## config.mk

```make
export PLATFORM = asap7
export DESIGN_NAME = bcd_entry_to_bin_flat
export DESIGN_NICKNAME = d
export VERILOG_FILES = /design/src/rtl/bcd_entry_to_bin_if.sv /design/src/rtl/bcd_entry_to_bin.sv /design/src/flat_wrapper.sv
export SDC_FILE = /design/constraint.sdc
export NUM_CORES = 1
export LEC_CHECK = 0
export BUFFER_PORTS_ARGS = -buffer_cell BUFx2_ASAP7_75t_R
export CORE_MARGIN = 1
export CORE_UTILIZATION = 31
export CORNER = BC
export DETAILED_ROUTE_END_ITERATION = 10
export PLACE_DENSITY = 0.59
export SKIP_CTS_REPAIR_TIMING = 1
export SLEW_MARGIN = 20
export SYNTH_ARGS = -nofsm -noshare
export SYNTH_HDL_FRONTEND = slang
export SYNTH_SLANG_ARGS = --single-unit
```

## constraint.sdc

```tcl
# times in ps, capacitances in fF
create_clock -name clk -period 200 [get_ports clk]
set_input_delay 10 -clock clk [delete_from_list [all_inputs] [get_ports clk]]
set_output_delay 10 -clock clk [all_outputs]
set_load 5 [all_outputs]
```

## src/rtl/bcd_entry_to_bin_if.sv

```systemverilog
// Digit-entry / conversion bus between a user-input source and bcd_entry_to_bin.
interface bcd_entry_to_bin_if #(
  parameter int unsigned N_DIGITS = 3,
  parameter int unsigned OUT_W    = 8
);
  logic [3:0]            digit_in;
  logic                  digit_valid;
  logic                  clear;
  logic                  start;
  logic [4*N_DIGITS-1:0] bcd_shadow;
  logic                  busy;
  logic                  done;
  logic [OUT_W-1:0]      bin_out;
  logic                  overflow;
  logic                  digit_error;

  modport master (
    output digit_in, digit_valid, clear, start,
    input  bcd_shadow, busy, done, bin_out, overflow, digit_error
  );

  modport slave (
    input  digit_in, digit_valid, clear, start,
    output bcd_shadow, busy, done, bin_out, overflow, digit_error
  );
endinterface

```

## src/rtl/bcd_entry_to_bin.sv

```systemverilog
// Decimal digit entry register plus serial reverse double-dabble converter
// producing a saturated binary result.
module bcd_entry_to_bin #(
  parameter int unsigned N_DIGITS = 3,
  parameter int unsigned OUT_W    = 8
) (
  input  logic             clk,
  input  logic             rst_n,
  bcd_entry_to_bin_if.slave bus
);
  localparam int unsigned BW = 4 * N_DIGITS;
  localparam int unsigned CW = $clog2(BW + 1);

  typedef enum logic [1:0] {IDLE, SHIFT, FINISH} state_t;

  state_t           state_q, state_d;
  logic [BW-1:0]    shadow_q, shadow_d;
  logic [BW-1:0]    bcd_q, bcd_d;
  logic [BW-1:0]    acc_q, acc_d;
  logic [CW-1:0]    count_q, count_d;
  logic [OUT_W-1:0] bin_q, bin_d;
  logic             ovf_q, ovf_d;
  logic             done_q, done_d;
  logic             err_q, err_d;
  logic [BW-1:0]    bcd_shr;
  logic             busy_w;

  assign busy_w = (state_q != IDLE);

  // Next-state: digit entry, conversion FSM, clear override
  always_comb begin
    state_d  = state_q;
    shadow_d = shadow_q;
    bcd_d    = bcd_q;
    acc_d    = acc_q;
    count_d  = count_q;
    bin_d    = bin_q;
    ovf_d    = ovf_q;
    done_d   = 1'b0;
    err_d    = err_q;
    bcd_shr  = '0;

    if (bus.digit_valid && !busy_w) begin
      if (bus.digit_in <= 4'd9) begin
        // Oldest digit falls off the top when more than N_DIGITS are entered
        shadow_d = BW'({shadow_q, bus.digit_in});
      end else begin
        err_d = 1'b1;
      end
    end

    unique case (state_q)
      IDLE: begin
        if (bus.start) begin
          bcd_d   = shadow_q;
          acc_d   = '0;
          count_d = '0;
          state_d = SHIFT;
        end
      end
      SHIFT: begin
        acc_d   = {bcd_q[0], acc_q[BW-1:1]};
        bcd_shr = bcd_q >> 1;
        for (int unsigned i = 0; i < N_DIGITS; i++) begin
          if (bcd_shr[4*i +: 4] >= 4'd8) begin
            bcd_shr[4*i +: 4] = bcd_shr[4*i +: 4] - 4'd3;
          end
        end
        bcd_d   = bcd_shr;
        count_d = count_q + 1'b1;
        if (count_q == CW'(BW - 1)) begin
          state_d = FINISH;
        end
      end
      FINISH: begin
        if ((BW > OUT_W) && ((acc_q >> OUT_W) != '0)) begin
          bin_d = '1;
          ovf_d = 1'b1;
        end else begin
          bin_d = OUT_W'(acc_q);
          ovf_d = 1'b0;
        end
        done_d  = 1'b1;
        state_d = IDLE;
      end
      default: state_d = IDLE;
    endcase

    // Abort wins over everything: results from an abandoned run are discarded
    if (bus.clear) begin
      shadow_d = '0;
      err_d    = 1'b0;
      state_d  = IDLE;
      done_d   = 1'b0;
      bin_d    = bin_q;
      ovf_d    = ovf_q;
    end
  end

  // State and datapath registers with synchronous active-low reset
  always_ff @(posedge clk) begin
    if (!rst_n) begin
      state_q  <= IDLE;
      shadow_q <= '0;
      bcd_q    <= '0;
      acc_q    <= '0;
      count_q  <= '0;
      bin_q    <= '0;
      ovf_q    <= 1'b0;
      done_q   <= 1'b0;
      err_q    <= 1'b0;
    end else begin
      state_q  <= state_d;
      shadow_q <= shadow_d;
      bcd_q    <= bcd_d;
      acc_q    <= acc_d;
      count_q  <= count_d;
      bin_q    <= bin_d;
      ovf_q    <= ovf_d;
      done_q   <= done_d;
      err_q    <= err_d;
    end
  end

  assign bus.bcd_shadow  = shadow_q;
  assign bus.busy        = busy_w;
  assign bus.done        = done_q;
  assign bus.bin_out     = bin_q;
  assign bus.overflow    = ovf_q;
  assign bus.digit_error = err_q;
endmodule

```

## src/flat_wrapper.sv

```systemverilog
// flat-port wrapper written by rule: the top's interface ports become plain ports
module bcd_entry_to_bin_flat 
#(
  parameter int unsigned N_DIGITS = 3,
  parameter int unsigned OUT_W    = 8
)
  (clk, rst_n, bus_digit_in, bus_digit_valid, bus_clear, bus_start, bus_bcd_shadow, bus_busy, bus_done, bus_bin_out, bus_overflow, bus_digit_error);
  bcd_entry_to_bin_if #(.N_DIGITS(N_DIGITS), .OUT_W(OUT_W)) bus_i ();
  input  logic clk;
  input  logic rst_n;
  input wire logic [$bits(bus_i.digit_in)-1:0] bus_digit_in;
  input wire logic [$bits(bus_i.digit_valid)-1:0] bus_digit_valid;
  input wire logic [$bits(bus_i.clear)-1:0] bus_clear;
  input wire logic [$bits(bus_i.start)-1:0] bus_start;
  output wire logic [$bits(bus_i.bcd_shadow)-1:0] bus_bcd_shadow;
  output wire logic [$bits(bus_i.busy)-1:0] bus_busy;
  output wire logic [$bits(bus_i.done)-1:0] bus_done;
  output wire logic [$bits(bus_i.bin_out)-1:0] bus_bin_out;
  output wire logic [$bits(bus_i.overflow)-1:0] bus_overflow;
  output wire logic [$bits(bus_i.digit_error)-1:0] bus_digit_error;
  assign bus_i.digit_in = bus_digit_in;
  assign bus_i.digit_valid = bus_digit_valid;
  assign bus_i.clear = bus_clear;
  assign bus_i.start = bus_start;
  assign bus_bcd_shadow = bus_i.bcd_shadow;
  assign bus_busy = bus_i.busy;
  assign bus_done = bus_i.done;
  assign bus_bin_out = bus_i.bin_out;
  assign bus_overflow = bus_i.overflow;
  assign bus_digit_error = bus_i.digit_error;
  bcd_entry_to_bin #(.N_DIGITS(N_DIGITS), .OUT_W(OUT_W)) u_core (.clk(clk), .rst_n(rst_n), .bus(bus_i));
endmodule
```

==> impl_metrics.toml <==
[run_status]
status = "complete, no violations"

[timing]
whs_ps = 6.44
period_share = 0.875
worst_pin_slew_ps = 72.9
setup_viol = 0
slew_headroom = 0.772
skew_ps = 2.71
rsz0062_at_grt = "false"
finalMaxSlewViolations = 0
period_minus_slack_ps = 175
tns_ps = 0
setup_ws_ps = 25.0
finalHoldViolations = 0
max_freq_ghz = 5.71

[power_and_ir_drop]
combPwrFrac = 0.109
clock_power_share = 0.353
leakage_nw = 24.9
pwr-share-seq = 0.538
peakVddDrop_mv = 7.15
power.internal_uw = 587
p_sw_frac = 0.247
power_per_cell_area_nw_per_um2 = 19200
power_switching_uw = 192

[logic_synthesis]
synth_top_area_frac = 0.437
synth_ff_type = "DFFHQNx1"
seq_area_frac_synth = 0.437
yosysWarnings = 1
synth_seq_cells = 53
avgSynthCellArea_sq_um = 0.131
syn_nets = 278
yosys.area.top_type = "DFFHQNx1"
synth-async-reset-ratio = 0
synth.area.top_cells = "DFFHQNx1 (44%), OA211x2 (8.9%), INVx1 (5.8%)"
synthDistinctLibCells = 31
synth_area_sq_um = 35.4
synth_most_common_cell = "DFFHQNx1"
synth_commonest_cells = "DFFHQNx1 (53), INVx1 (47), OA211x2 (27), NAND2x1 (21), AND2x2 (18)"
synthCells = 269

[place]
placed_cells = 368
dp_slack_ps = 20.5
hpwl_microns = 434
port_buffers = 32
gp_congestion = 0.535

[hold_path]
hold-path-cell-count = 4
hold_class = "primary input to flop"

[setup_path]
start_kind = "flop"
reg2reg_depth = 4
cp.required_ps = 244
worstPathArrival_ps = 219
worst-path-max-fanout = 14
crit_path_end_kind = "flop"
crit_type = "flop to flop"

[floorplan]
core_area_sq_um = 112
boundaryPins = 33
die_y_microns = 12.7
initial_utilization = 0.316
die-width_microns = 12.7
rows = 39
die_area_sq_um = 161

[final_layout]
n_fill_cell = 543
nets = 315
drive_above_1_share = 0.378
fin_util = 0.363
area_growth_pct = 14.8
final_cells = 385
antenna_cells = 0

[drt]
top_layer = "M5"
wl_microns = 628
vias = 2411
wl_per_cell_microns = 1.63
wl_m2_microns = 262
viasPerCell = 6.26
dr_wl_m3_microns = 287
drt_iter0_drc = 69
drc = 0
wl_m4_microns = 73
dr.pass1.iters = 2
ant_nets = 0

[clock_tree]
cts_max_level = 2
tritoncts = "done"
clockRootBuffer = "BUFx4"
cts_buffers = 5
clk_latency_ps = 44
clock_sinks = 53
clkTransAtPathRegs_ps = 22
clockBufferDepth = 2

[global_route]
grt_max_degree = 35
first_global_vias = 2269
gr-total-overflow = 0
grt_pass1_wl_mm = 1.03
grt.total_usage = 0.0482

[run]
maxCapViolCount = 0
[area by class of cell]
class / count / area [sq um] / share of cell area
Clock inverter: 1 / 0.0729 / 0.00179
Sequential cell: 53 / 15.5 / 0.380
Multi-Input combinational cell: 149 / 15.8 / 0.390
Timing Repair Buffer: 48 / 3.72 / 0.0915
Clock buffer: 7 / 1.06 / 0.0262
Inverter: 49 / 2.19 / 0.0538
Tap cell: 78 / 2.27 / 0.0560
[path summary, 6_finish.rpt]
kind	end	slack, ps	start
worst max-delay path	u_core.bcd_q[1]	25	u_core.state_q[0]
worst min-delay path	u_core.bus.bcd_shadow[1]	6	bus_digit_in[1]
worst min register to register	u_core.bcd_q[9]	41	u_core.bcd_q[9]
worst max register to register	u_core.bcd_q[1]	25	u_core.state_q[0]
[metal layers]
metal,global-route usage,vias to the layer above
M1,-,983
M2,0.113,1308
M3,0.0893,110
M4,0.0255,10
M5,0.00887,0
M6,0,0
M7,0,-
[cells by family (layout without fill, tap and decap cells)]
kind of cell	Yosys count	in the layout	synth area share
AOI/OAI and AO/OA	78	78	0.263
xor gates and xnor gates	2	2	0.00907
buffers and inverters	67	105	0.115
DFF	53	53	0.437
and+or+nand+nor	69	69	0.176
[state kept, by name (all words and copies together), names as in the netlist]
name	cells
u_core.bus.bin_out	8
u_core.acc_q	12
u_core.bus.overflow	1
u_core.bus.bcd_shadow	12
u_core.bcd_q	12
u_core.bus.done	1
u_core.state_q	2
u_core.bus.digit_error	1
u_core.count_q	4
[through the flow]
stage                     cell area (sq um)  total power [mW]
after detailed placement               38.8             0.516
after global routing                   40.6             0.798
after floorplan                        35.4             0.505
after global placement                 38.8             0.516
final                                  40.6             0.779
after CTS                              40.0             0.778
[critical path: stages, from the launching register on]
cell,delay [ps]
DFFHQNx1,59
INVx3,22
OA21x2,36
OA211x2,35
AO32x1,22
[power groups by stage]
| stage | logic [mW] | registers [mW] | clock network, mW |
|---|---|---|---|
| global route | 0.0892 | 0.420 | 0.289 |
| global placement | 0.0808 | 0.435 | 0 |
| detailed placement | 0.0808 | 0.435 | 0 |
| floorplan | 0.0722 | 0.433 | 0 |
| CTS | 0.0811 | 0.419 | 0.278 |
| finish | 0.0847 | 0.419 | 0.275 |
[placed cells by master, fill, tap and decap left out, types with 7 or more instances in the layout]
| master | instances |
|---|---|
| BUFx2 | 41 |
| NAND2x1 | 21 |
| OA21x2 | 7 |
| INVx1 | 47 |
| DFFHQNx1 | 53 |
| AND3x1 | 11 |
| AND2x2 | 18 |
| AO32x1 | 12 |
| AO21x1 | 12 |
| OA211x2 | 27 |
(Power assumes the default switching activity.)
